File: src/rtl/rv_fetch_pkg.sv
// Shared fetch-side types and constants.
package rv_fetch_pkg;

  localparam int unsigned XLEN        = 32;
  localparam int unsigned INSTR_BYTES = 4;
  localparam logic [XLEN-1:0] RESET_PC = 32'h0000_0000;
  localparam logic [XLEN-1:0] NOP      = 32'h0000_0013;

  typedef struct packed {
    logic [XLEN-1:0] pc;
    logic [XLEN-1:0] instr;
  } fetch_entry_t;

endpackage

File: src/rtl/fetch_fifo.sv
// Synchronous FIFO with flush, exposing head entry and occupancy.
module fetch_fifo #(
  parameter int unsigned DEPTH = 4,
  parameter int unsigned WIDTH = 32
) (
  input  logic                     clk,
  input  logic                     rst,
  input  logic                     push,
  input  logic [WIDTH-1:0]         push_data,
  input  logic                     pop,
  input  logic                     flush,
  output logic [WIDTH-1:0]         head,
  output logic [$clog2(DEPTH):0]   count
);

  localparam int unsigned AW = $clog2(DEPTH);
  localparam int unsigned CW = AW + 1;

  logic [WIDTH-1:0] mem [DEPTH];
  logic [AW-1:0]    wr_ptr_q, rd_ptr_q;
  logic [CW-1:0]    count_q;
  logic             do_push, do_pop;

  // Flush discards everything, including a same-cycle push.
  assign do_pop  = pop & (count_q != '0) & ~flush;
  assign do_push = push & (count_q != CW'(DEPTH)) & ~flush;

  always_ff @(posedge clk) begin
    if (rst || flush) begin
      wr_ptr_q <= '0;
      rd_ptr_q <= '0;
      count_q  <= '0;
    end else begin
      if (do_push) wr_ptr_q <= wr_ptr_q + 1'b1;
      if (do_pop)  rd_ptr_q <= rd_ptr_q + 1'b1;
      unique case ({do_push, do_pop})
        2'b10:   count_q <= count_q + 1'b1;
        2'b01:   count_q <= count_q - 1'b1;
        default: count_q <= count_q;
      endcase
    end
  end

  always_ff @(posedge clk) begin
    if (do_push) mem[wr_ptr_q] <= push_data;
  end

  assign head  = mem[rd_ptr_q];
  assign count = count_q;

endmodule

File: src/rtl/instr_fetch_ctrl.sv
// Fetch controller: issues imem reads from the PC, tracks in-flight requests,
// buffers returned words with their PC and hands them to decode.
module instr_fetch_ctrl
  import rv_fetch_pkg::*;
#(
  parameter int unsigned DEPTH = 4,
  parameter int unsigned XLEN  = rv_fetch_pkg::XLEN
) (
  input  logic            clk,
  input  logic            rst,
  input  logic [XLEN-1:0] pc_addr,
  output logic            pc_enable,
  output logic [XLEN-1:0] pc_next,
  input  logic            redirect_valid,
  input  logic [XLEN-1:0] redirect_target,
  output logic            imem_req_valid,
  input  logic            imem_req_ready,
  output logic [XLEN-1:0] imem_req_addr,
  input  logic            imem_resp_valid,
  input  logic [XLEN-1:0] imem_resp_data,
  output logic            if_valid,
  input  logic            if_ready,
  output logic [XLEN-1:0] if_instr,
  output logic [XLEN-1:0] if_pc
);

  localparam int unsigned CW = $clog2(DEPTH) + 1;
  localparam int unsigned EW = $bits(fetch_entry_t);

  logic [CW-1:0]   inflight_q, inflight_d;
  logic [CW-1:0]   drop_q, drop_d;
  logic [CW-1:0]   tag_count, out_count;
  logic [CW:0]     occ;
  logic [XLEN-1:0] tag_head;
  logic [EW-1:0]   out_head_raw;
  fetch_entry_t    out_head, out_push;
  logic            pop, issue, resp_any, resp_live, resp_keep;

  assign pop       = if_valid & if_ready;
  assign occ       = {1'b0, inflight_q} + {1'b0, out_count};

  assign imem_req_valid = ~rst & ~redirect_valid & ((occ - (CW+1)'(pop)) < (CW+1)'(DEPTH));
  assign imem_req_addr  = pc_addr;
  assign issue          = imem_req_valid & imem_req_ready;

  assign pc_enable = ~rst & (issue | redirect_valid);
  assign pc_next   = redirect_valid ? redirect_target : pc_addr + XLEN'(INSTR_BYTES);

  // A response with nothing outstanding is a protocol error and is ignored.
  assign resp_any  = imem_resp_valid & (inflight_q != '0);
  assign resp_live = resp_any & (drop_q == '0);
  // A live response arriving with a redirect is already stale.
  assign resp_keep = resp_live & ~redirect_valid;

  assign out_push = '{pc: tag_head, instr: imem_resp_data};

  always_comb begin
    inflight_d = inflight_q + CW'(issue) - CW'(resp_any);
    drop_d     = drop_q;
    if (redirect_valid) begin
      // Every request still outstanding after this cycle belongs to the old stream.
      drop_d = inflight_q - CW'(resp_any);
    end else if (resp_any && (drop_q != '0)) begin
      drop_d = drop_q - 1'b1;
    end
  end

  always_ff @(posedge clk) begin
    if (rst) begin
      inflight_q <= '0;
      drop_q     <= '0;
    end else begin
      inflight_q <= inflight_d;
      drop_q     <= drop_d;
    end
  end

  fetch_fifo #(
    .DEPTH (DEPTH),
    .WIDTH (XLEN)
  ) u_tag_q (
    .clk       (clk),
    .rst       (rst),
    .push      (issue),
    .push_data (pc_addr),
    .pop       (resp_live),
    .flush     (redirect_valid),
    .head      (tag_head),
    .count     (tag_count)
  );

  fetch_fifo #(
    .DEPTH (DEPTH),
    .WIDTH (EW)
  ) u_out_q (
    .clk       (clk),
    .rst       (rst),
    .push      (resp_keep),
    .push_data (out_push),
    .pop       (pop),
    .flush     (redirect_valid),
    .head      (out_head_raw),
    .count     (out_count)
  );

  assign out_head = out_head_raw;
  assign if_valid = (out_count != '0);
  assign if_instr = if_valid ? out_head.instr : NOP;
  assign if_pc    = if_valid ? out_head.pc : RESET_PC;

  a_resp_expected: assert property (@(posedge clk) disable iff (rst)
    imem_resp_valid |-> (inflight_q != '0));
  a_occ_bound: assert property (@(posedge clk) disable iff (rst)
    occ <= (CW+1)'(DEPTH));
  // Tags exist only for requests whose responses will be kept.
  a_tag_track: assert property (@(posedge clk) disable iff (rst)
    tag_count == (inflight_q - drop_q));

endmodule

File: config.mk
export PLATFORM = ihp-sg13g2
export DESIGN_NAME = instr_fetch_ctrl
export DESIGN_NICKNAME = d
export VERILOG_FILES = /design/src/rtl/rv_fetch_pkg.sv /design/src/rtl/fetch_fifo.sv /design/src/rtl/instr_fetch_ctrl.sv
export SDC_FILE = /design/constraint.sdc
export NUM_CORES = 1
export LEC_CHECK = 0
export ABC_AREA = 1
export BUFFER_PORTS_ARGS = -buffer_cell sg13g2_buf_1
export CORE_ASPECT_RATIO = 1.25
export CORE_MARGIN = 22
export CORE_UTILIZATION = 49
export CTS_BUF_LIST = sg13g2_buf_2
export CTS_CLUSTER_DIAMETER = 120
export DETAILED_ROUTE_END_ITERATION = 16
export PLACE_DENSITY = 0.7
export REMOVE_ABC_BUFFERS = 1
export SYNTH_ARGS = -nofsm -noshare
export SYNTH_HDL_FRONTEND = slang
export SYNTH_SLANG_ARGS = --single-unit
export TNS_END_PERCENT = 20
File: constraint.sdc
create_clock -name clk -period 3.04 [get_ports clk]
set_input_delay 0.304 -clock clk [delete_from_list [all_inputs] [get_ports clk]]
set_output_delay 0.304 -clock clk [all_outputs]
set_load 0.03 [all_outputs]
==> metrics.cfg, run 1 <==
[run_status]
status=finished, final reports clean

[grt]
grt_pass1_vias=17400
grt_pass1_wl_um=114000
track_usage_pct=9.41
grt_overflow=0
grt_max_degree=9
antenna_found_initial=1

[route]
wl_metal2_um=40600
drt-total-wl_um=73300
detail_route.vias_per_cell=5.42
remaining_drc_errors=0
drtAntennaViolNets=0
wl_metal4_um=1620
drt_iter0_markers=790
wl_metal3_um=31100
firstDrtPassIters=7
vias=17400
wl_per_cell_um=22.8

[place]
gp_congestion=0.569
port_buffers=232
hpwl_um=57400

[final_layout]
nNetsFinal=3312
area_delta_synth_final_pct=17.7
layout-drive-gt1-share_pct=3.55
nFillCells=4137

[setup_path]
required_ns=2.74
cp_top_family=simple AND/OR/NAND/NOR gates
r2r_start=inflight_q[1]
path_class=input pin to output port
worstPathMaxFanout=4
end_kind=output port
crit_top_cell=nor3_2
crit_chain=buf_16 > nand2_2 > nor3_2 > nand4_1 > buf_2 > nor3_2 > nand4_1 > nor3_2 > nand4_1 > buf_4 > nor3_2 > nand4_1 > buf_4 > nor3_2 > nand3_1 > buf_1 > nor2_2 > inv_2 > nand2_2 > nand3_1 > o21ai_1 > buf_2
crit_arrival_ns=2.65
crit_path_start=pc_addr[3]
critPathLaunchType=input pin
crit_buf_inv=7
max_stage_delay_ns=0.17
critPathSlowestCell=nand3_1

[logic_synthesis]
yosys-top-cells-count=431 x o21ai_1, 408 x dfrbpq_1, 385 x nand2_1, 370 x a21oi_1, 253 x inv_1
ys_seq_elements=408
synth_area_mm2=0.0362
yosys-top-cells-area=dfrbpq_1 55%, o21ai_1 11%, a21oi_1 9.3%
synth_ff_type=dfrbpq_1
synth.avg_cell_area_um2=15.1
yosys.cell_count.top_type=o21ai_1
syn_inst=2407
yosys_warnings=1
synth_top_area_cell=dfrbpq_1
yosys.area.top_type_share_pct=55.2
seq_area_frac_synth_pct=55.2
ys_types=24

[sta]
max_freq_mhz=339
period_share_pct=97.1
rsz0062_at_grt=true
drv_fanout=0
setup_viol=0
final_hold_viol_count=0
max_slew_margin_pct=69.9
worstMarginPinSlew_ns=0.755
finalSetupTns_ns=0
post-route-min-period_ns=2.95
skew_ns=0.0273
drv_slew=0

[min_path]
hold_start=pc_addr[2]
hold_class=input pin to register

[floorplan]
core_mm2=0.0734
fp-row-count=80
dieArea_mm2=0.100
dieHeight_um=348
num_io_pins=233
floorplan.initialDensity_pct=49.3
tap_cells=0
die_w_um=287

[clock_tree]
tritoncts=done
clock_latency_ns=0.51
cts_made_buffers=60
htree_num_levels=3
cts.sinks=408
clkTransAtPathRegs_ns=0.08
cts_buffer_depth=3
cts_root_buffer=buf_2

[power_and_ir_drop]
power_density_mw_per_mm2=276
power_mw=11.8
ir_drop_v=0.00485
switching_share_pct=20.4
combPwrFrac_pct=13.6
clockPowerShare_pct=13.4
power.switching_mw=2.40
pwr-share-seq_pct=73.0
cellLeakagePower_nw=2070
internal_power_mw=9.39

[job]
cap_violations=0

[worst register-to-register path, stage delays in order, from the launching register on]
cell	delay, ns
dfrbpq_1	0.30
nor2_1	0.09
a21oi_1	0.19
nand2_1	0.12
a21oi_1	0.26
nand2_1	0.17
nor2_1	0.61
buf_2	0.27
buf_1	0.17
nand2_1	0.08
o21ai_1	0.05
[power by group through the flow]
stage               clock network [mW]  logic, mW  registers (mW)
floorplan                            0       1.13            8.72
global placement                     0       1.50            8.77
detailed placement                   0       1.55            8.80
CTS                               1.60       1.59            8.60
global route                      1.78       1.83            8.64
finish                            1.58       1.61            8.61
[cells by family after synthesis]
group | Yosys count | share of synthesized area [%]
simple gates | 674 | 14.5
other cells | 1 | 0.0200
compound gates | 840 | 21.4
xor+xnor | 4 | 0.160
buf+inv | 480 | 8.72
flops | 408 | 55.2
[state kept, by name (all words and copies together) (netlist names), 3 cells and up, named ones only]
register / flops
u_out_q.mem: 256
u_tag_q.mem: 128
drop_q: 3
inflight_q: 3
u_out_q.count: 3
u_tag_q.count: 3
[stage by stage]
step / instances / utilization (%) / worst slack, ns / instance area (µm²) / hold WS [ns]
detailed placement: 3092 / 56.1 / -0.0169 / 41200 / 0.279
global route: 3213 / 58.1 / -0.127 / 42700 / 0.00940
CTS: 3185 / 57.5 / 0.0400 / 42200 / 0.000303
global placement: 3092 / 56.1 / 0.0680 / 41200 / 0.275
floorplan: 2597 / - / -1.33 / 37500 / 0.266
finish: 3214 / 58.1 / 0.0895 / 42700 / 0.0661
[per-layer routing]
layer | GRT usage, % | share of wire [%] | vias up
Metal2 | 24.0 | 55 | 7821
Metal3 | 14.5 | 42 | 267
Metal5 | 0 | 0.050 | -
Metal1 | - | - | 9336
Metal4 | 0.0985 | 2.2 | 3
[area by class of cell]
cell class	instances	area (µm²)	share of cell area, %
clock buffer	65	590	1.38
sequential	408	20000	46.9
inverter	263	1460	3.41
timing repair buffer	551	4580	10.7
multi-input combinational	1518	13100	30.7
antenna	1	5.44	0.0128
tie	408	2960	6.94
[repair_timing]
item / in CTS / in global routing
pin swaps: 1 / 12
gates resized for setup: 0 / 15
setup buffers: 1 / 14
hold buffers: 27 / 14
endpoints found under the setup margin: 3 / 4
hold endpoints to repair: 62 / 48
[cell usage in the layout, fill, tap and decap left out, types with 3 or more instances in the layout]
| cell | n |
|---|---|
| inv_2 | 10 |
| inv_1 | 252 |
| a21oi_1 | 370 |
| nand4_1 | 4 |
| tiehi | 408 |
| buf_4 | 8 |
| nand2_2 | 4 |
| buf_8 | 3 |
| buf_1 | 483 |
| buf_2 | 79 |
| nor2_1 | 121 |
| nand3_1 | 68 |
| nor2b_1 | 6 |
| dfrbpq_1 | 408 |
| xnor2_1 | 4 |
| dlygate4sd3_1 | 41 |
| nor3_2 | 6 |
| nand2_1 | 384 |
| a21o_1 | 35 |
| nand2b_1 | 63 |
| o21ai_1 | 431 |
| nor3_1 | 13 |
[worst paths after layout]
check | to | depth (start not counted) | slack (ns)
setup / recovery | pc_next[29] | 22 | 0.09
hold / removal | u_tag_q.mem[3][2] | 3 | 0.07
setup reg to reg | u_out_q.mem[1][62] | 10 | 0.61
hold reg to reg | u_out_q.mem[2][19] | 2 | 0.30
(Power assumes the default switching activity.)
==> run 2: changes to the inputs <==
CELL_PAD_IN_SITES_DETAIL_PLACEMENT = 0   (was unset)
CELL_PAD_IN_SITES_GLOBAL_PLACEMENT = 2   (was unset)
CORE_UTILIZATION = 42   (was 49)
GPL_ROUTABILITY_DRIVEN = 0   (was unset)
PLACE_DENSITY = unset   (was 0.7)
PLACE_DENSITY_LB_ADDON = 0.1   (was unset)
clock period = 3.6 ns   (was 3.04 ns; I/O delays follow)
==> metrics.cfg, run 2 (synthesis results as in run 1) <==
[run_status]
status=finished, final reports clean  ; unchanged

[final_layout]
final_area_mm2=0.0422  ; was 0.0427 mm²
n_antenna_cell=0  ; was 1
final_common_cell=buf_1  ; unchanged
final_util_pct=49.5  ; was 58.1%
largest_register=u_out_q.mem  ; unchanged
nFillCells=5210  ; was 4137
top_regs=u_out_q.mem x256, u_tag_q.mem x128  ; unchanged
largest_register_ff_count=256  ; unchanged
layout-drive-gt1-share_pct=3.08  ; was 3.55%
area_delta_synth_final_pct=16.6  ; was 17.7%
final_cell_mix=467 x buf_1, 431 x o21ai_1, 408 x dfrbpq_1, 408 x tiehi, 385 x nand2_1  ; was 483 x buf_1, 431 x o21ai_1, 408 x dfrbpq_1, 408 x tiehi, 384 x nand2_1
nNetsFinal=3280  ; was 3312

[clock_tree]
cts_made_buffers=60  ; unchanged
htree_num_levels=3  ; unchanged
cts.sinks=408  ; unchanged
clock_latency_ns=0.55  ; was 0.51 ns
cts_buffer_depth=3  ; unchanged
clkTransAtPathRegs_ns=0.09  ; was 0.08 ns
cts_root_buffer=buf_2  ; unchanged
tritoncts=done  ; unchanged

[min_path]
hold_start=pc_addr[10]  ; was pc_addr[2]
hold_class=input pin to register  ; unchanged

[route]
detail_route.vias_per_cell=5.36  ; was 5.42
drtAntennaViolNets=0  ; unchanged
wl_per_cell_um=23.1  ; was 22.8 µm
drt-total-wl_um=73500  ; was 73300 µm
vias=17100  ; was 17400
wl_metal2_um=36600  ; was 40600 µm
wl_metal4_um=868  ; was 1620 µm
firstDrtPassIters=5  ; was 7
wl_metal3_um=36000  ; was 31100 µm
drt_iter0_markers=721  ; was 790
remaining_drc_errors=0  ; unchanged

[floorplan]
fp-row-count=86  ; was 80
core_mm2=0.0854  ; was 0.0734 mm²
die_w_um=307  ; was 287 µm
num_io_pins=233  ; unchanged
dieArea_mm2=0.114  ; was 0.100 mm²
dieHeight_um=372  ; was 348 µm
tap_cells=0  ; unchanged
floorplan.initialDensity_pct=42.4  ; was 49.3%

[power_and_ir_drop]
power_density_mw_per_mm2=235  ; was 276 mW/mm²
ir_drop_v=0.00679  ; was 0.00485 V
cellLeakagePower_nw=2810  ; was 2070 nW

[place]
placed_area_mm2=0.0410  ; was 0.0412 mm²
port_buffers=232  ; unchanged
hpwl_um=57900  ; was 57400 µm

[setup_path]
r2r_start=u_out_q.count[1]  ; was inflight_q[1]
path_class=input pin to output port  ; unchanged
max_stage_delay_ns=0.34  ; was 0.17 ns
crit_path_start=pc_addr[9]  ; was pc_addr[3]
critPathLaunchType=input pin  ; unchanged
required_ns=3.24  ; was 2.74 ns
crit_chain=dlygate4sd3_1 > buf_1 > inv_2 > nor3_2 > nand4_1 > buf_4 > nor3_2 > nand4_1 > buf_4 > nor3_2 > nand4_1 > nor3_2 > nand3_1 > nor3_2 > inv_2 > nand2_1 > nand3_1 > o21ai_1 > buf_1  ; was buf_16 > nand2_2 > nor3_2 > nand4_1 > buf_2 > nor3_2 > nand4_1 > nor3_2 > nand4_1 > buf_4 > nor3_2 > nand4_1 > buf_4 > nor3_2 > nand3_1 > buf_1 > nor2_2 > inv_2 > nand2_2 > nand3_1 > o21ai_1 > buf_2
end_kind=output port  ; unchanged
crit_arrival_ns=2.89  ; was 2.65 ns
crit_buf_inv=7  ; unchanged
worstPathMaxFanout=7  ; was 4
crit_top_cell=nor3_2  ; unchanged
cp_top_family=simple AND/OR/NAND/NOR gates  ; unchanged
critPathSlowestCell=dlygate4sd3_1  ; was nand3_1

[sta]
drv_slew=0  ; unchanged
max_slew_margin_pct=74.4  ; was 69.9%
finalSetupTns_ns=0  ; unchanged
whs_ns=0.0796  ; was 0.0661 ns
final_hold_viol_count=0  ; unchanged
max_freq_mhz=308
post-route-min-period_ns=3.25
drv_fanout=0  ; unchanged
period_share_pct=90.3
worstMarginPinSlew_ns=0.641  ; was 0.755 ns
skew_ns=0.0441  ; was 0.0273 ns
rsz0062_at_grt=false  ; was true
setup_viol=0  ; unchanged

[grt]
grt_overflow=0  ; unchanged
grt_pass1_wl_um=114000  ; about the same
grt_max_degree=9  ; unchanged
antenna_found_initial=1  ; unchanged
track_usage_pct=8.34  ; was 9.41%
grt_pass1_vias=17800  ; was 17400

[job]
cap_violations=0  ; unchanged

## run 2: cell count changes in the layout (fill, tap and decap cells not counted), moves of 2 or more
cell	change
buf_2	-5
buf_8	-3
buf_4	-3
dlygate4sd3_1	-3
buf_1	-16
buf_16	-2
## run 2: what timing repair did
| item | 4_1_cts | 5_1_grt |
|---|---|---|
| gates resized for setup | 0 | 0 |
| hold buffers | 9 | 29 |
| setup buffers | 0 | 3 |
| hold endpoints to repair | 14 | 85 |
| endpoints found under the setup margin | 0 | 4 |
## run 2: metrics by stage
stage          setup slack, ns  total power, mW  instances
5_1_grt                 0.0772             10.4       3181
6_report                 0.350             9.94       3181
3_3_place_gp             0.165             8.70       3075
4_1_cts                 0.0897             9.97       3149
3_5_place_dp             0.104             8.75       3075
2_1_floorplan           -0.765             8.31       2597
## run 2: worst register-to-register path, stage by stage (launching register included)
cell	delay, ns
dfrbpq_1	0.26
nor2_1	0.08
inv_1	0.04
nor2_1	0.04
nor4_1	0.15
nand2b_1	0.12
nand2_1	0.05
a221oi_1	0.19
nand2_1	0.25
a21oi_1	0.28
and2_1	0.18
nand2_1	0.28
buf_4	0.20
buf_1	0.13
o21ai_1	0.10
## run 2: layer usage
| layer | vias to the layer above | GRT usage, % | part of all wire [%] |
|---|---|---|---|
| Metal1 | 9278 | - | - |
| Metal2 | 7606 | 19.0 | 50 |
| Metal3 | 164 | 14.8 | 49 |
| Metal4 | 2 | 0 | 1.2 |
| Metal5 | - | 0 | 0.0095 |
## run 2: cell type report
| type | count | area (µm²) | share of cell area, % |
|---|---|---|---|
| timing repair buffer | 519 | 4160 | 9.86 |
| multi-input combinational | 1518 | 13100 | 31.0 |
| inverter | 263 | 1450 | 3.43 |
| clock buffer | 65 | 590 | 1.40 |
| sequential | 408 | 20000 | 47.3 |
| tie | 408 | 2960 | 7.01 |
## run 2: report_power, final
part	internal [mW]	switching, mW
sequential	7.04	0.222
combinational	0.519	0.823
clock	0.359	0.972
## run 2: final timing paths
check	cells after the start	slack, ns	to
setup / recovery	19	0.35	pc_next[30]
hold / removal	3	0.08	u_tag_q.mem[0][10]
setup reg to reg	14	1.14	u_tag_q.mem[1][29]
hold reg to reg	2	0.30	u_tag_q.mem[3][7]
==> run 3: changes to the inputs <==
CELL_PAD_IN_SITES_DETAIL_PLACEMENT = 2   (was 0)
==> metrics.cfg, run 3 (synthesis results as in run 1) <==
[run_status]
status=finished, final reports clean  ; unchanged

[final_layout]
largest_register=u_out_q.mem  ; unchanged
regArea_mm2=0.0200  ; unchanged
final_cell_mix=468 x buf_1, 431 x o21ai_1, 408 x dfrbpq_1, 408 x tiehi, 385 x nand2_1  ; was 467 x buf_1, 431 x o21ai_1, 408 x dfrbpq_1, 408 x tiehi, 385 x nand2_1
layout-drive-gt1-share_pct=3.11  ; was 3.08%
final_common_cell=buf_1  ; unchanged
instances_no_fill=3185  ; was 3181
nNetsFinal=3284  ; was 3280
area_delta_synth_final_pct=16.7  ; was 16.6%
top_regs=u_out_q.mem x256, u_tag_q.mem x128  ; unchanged
largest_register_ff_count=256  ; unchanged
nFillCells=5693  ; was 5210
multi_input_area_mm2=0.0131  ; unchanged
n_antenna_cell=0  ; unchanged

[power_and_ir_drop]
pwr-share-seq_pct=72.5  ; was 73.1%
ir_drop_v=0.00612  ; was 0.00679 V
internal_power_mw=7.92  ; about the same
cellLeakagePower_nw=2750  ; was 2810 nW
power_mw=10.0  ; was 9.94 mW
switching_share_pct=21.1  ; was 20.3%
combPwrFrac_pct=14.0  ; was 13.5%
power_density_mw_per_mm2=237  ; was 235 mW/mm²
clockPowerShare_pct=13.5  ; was 13.4%
power.switching_mw=2.12  ; was 2.02 mW

[clock_tree]
ctsResizeCount=0  ; unchanged
cts.sinks=408  ; unchanged
clkTransAtPathRegs_ns=0.09  ; about the same
cts_root_buffer=buf_2  ; unchanged
cts_buffer_depth=3  ; unchanged
tritoncts=done  ; unchanged
clock_latency_ns=0.58  ; was 0.55 ns
cts_made_buffers=60  ; unchanged
htree_num_levels=3  ; unchanged

[route]
wl_per_cell_um=27.1  ; was 23.1 µm
vias=17500  ; was 17100
drtAntennaViolNets=0  ; unchanged
detail_route.vias_per_cell=5.50  ; was 5.36
drt_iter0_markers=628  ; was 721
remaining_drc_errors=0  ; unchanged
firstDrtPassIters=4  ; was 5
drt-total-wl_um=86400  ; was 73500 µm

[floorplan]
dieArea_mm2=0.114  ; unchanged
tap_cells=0  ; unchanged
floorplan.initialDensity_pct=42.4  ; unchanged
num_io_pins=233  ; unchanged
dieHeight_um=372  ; unchanged
core_mm2=0.0854  ; unchanged
fp-row-count=86  ; unchanged
die_w_um=307  ; unchanged

[setup_path]
crit_arrival_ns=2.91  ; was 2.89 ns
worstPathMaxFanout=6  ; was 7
path_class=input pin to output port  ; unchanged
end_kind=output port  ; unchanged
critPathLaunchType=input pin  ; unchanged
required_ns=3.24  ; about the same

[sta]
whs_ns=0.0746  ; was 0.0796 ns
max_slew_margin_pct=72.1  ; was 74.4%
finalSetupTns_ns=0  ; unchanged
final_hold_viol_count=0  ; unchanged
setup_viol=0  ; unchanged
post-route-min-period_ns=3.27  ; was 3.25 ns
skew_ns=0.0260  ; was 0.0441 ns
rsz0062_at_grt=false  ; unchanged
max_freq_mhz=306  ; was 308 MHz
worstMarginPinSlew_ns=0.700  ; was 0.641 ns
drv_slew=0  ; unchanged
fin_ws_ns=0.329  ; was 0.350 ns
drv_fanout=0  ; unchanged
period_share_pct=90.9  ; was 90.3%

[place]
port_buffers=232  ; unchanged
hpwl_um=68600  ; was 57900 µm
place_inst=3075  ; unchanged
place_ws_ns=-0.00486  ; was 0.104 ns

[grt]
grt_pass1_vias=19400  ; was 17800
grt_pass1_wl_um=135000  ; was 114000 µm
grt_max_degree=9  ; unchanged
antenna_found_initial=1  ; unchanged
track_usage_pct=9.81  ; was 8.34%
grt_overflow=0  ; unchanged

[min_path]
hold_class=input pin to register  ; unchanged

[job]
cap_violations=0  ; unchanged

==> run 3: cell types whose count changed in the layout (fill, tap and decap cells not counted), sizes merged <==
cell	delta
buf	+2
dlygate4sd3	+2
==> run 3: worst max-delay path: stages <==
cell           delay, ns
dlygate4sd3_1       0.34
buf_1               0.09
inv_2               0.09
nor3_2              0.11
nand4_1             0.13
buf_4               0.12
nor3_2              0.10
nand4_1             0.13
buf_4               0.11
nor3_2              0.15
nand4_1             0.16
buf_4               0.13
nor3_2              0.10
nand3_1             0.20
nor3_2              0.19
nand2_2             0.09
nand2_2             0.04
nand3_1             0.07
nand2_1             0.05
buf_1               0.16
==> run 3: power by group through the flow <==
stage	combinational [mW]	clock (mW)	sequential, mW
6_report	1.41	1.36	7.28
5_1_grt	1.61	1.55	7.31
4_1_cts	1.40	1.39	7.27
3_5_place_dp	1.38	0	7.44
3_3_place_gp	1.29	0	7.41
2_1_floorplan	0.953	0	7.36
==> run 3: routing by layer <==
metal / up-vias / wire length [µm] / track usage, % / share of wire [%]
Metal1: 9300 / - / - / -
Metal2: 8111 / 48000 / 24.9 / 56
Metal3: 98 / 38100 / 15.3 / 44
Metal4: 5 / 380 / 0 / 0.44
Metal5: - / 21 / 0 / 0.024
==> run 3: area by class of cell <==
class / count / share of cell area, %
Clock buffer: 65 / 1.39
Inverter: 263 / 3.43
Multi-Input combinational cell: 1518 / 30.9
Sequential cell: 408 / 47.3
Tie cell: 408 / 7.00
Timing Repair Buffer: 523 / 9.98
==> run 3: path summary, 6_finish.rpt <==
check	from	to	cells after the start	slack, ns
max reg2reg	u_out_q.count[1]	u_tag_q.mem[1][29]	14	0.98
min	pc_addr[0]	u_tag_q.mem[2][0]	3	0.07
max	pc_addr[10]	pc_next[31]	20	0.33
min reg2reg	u_out_q.mem[0][11]	u_out_q.mem[0][11]	2	0.30
==> run 3: what timing repair did <==
item,4_1_cts,5_1_grt
setup endpoints to repair,2,3
hold endpoints to repair,58,71
pin swaps,2,2
hold buffers,21,19
setup buffers,2,3
==> run 3: stage by stage <==
stage	utilization [%]	cell area (µm²)
after floorplan	-	37500
after global placement	48.0	41000
after detailed placement	48.0	41000
after CTS	49.1	41900
after global routing	49.5	42300
final	49.5	42300
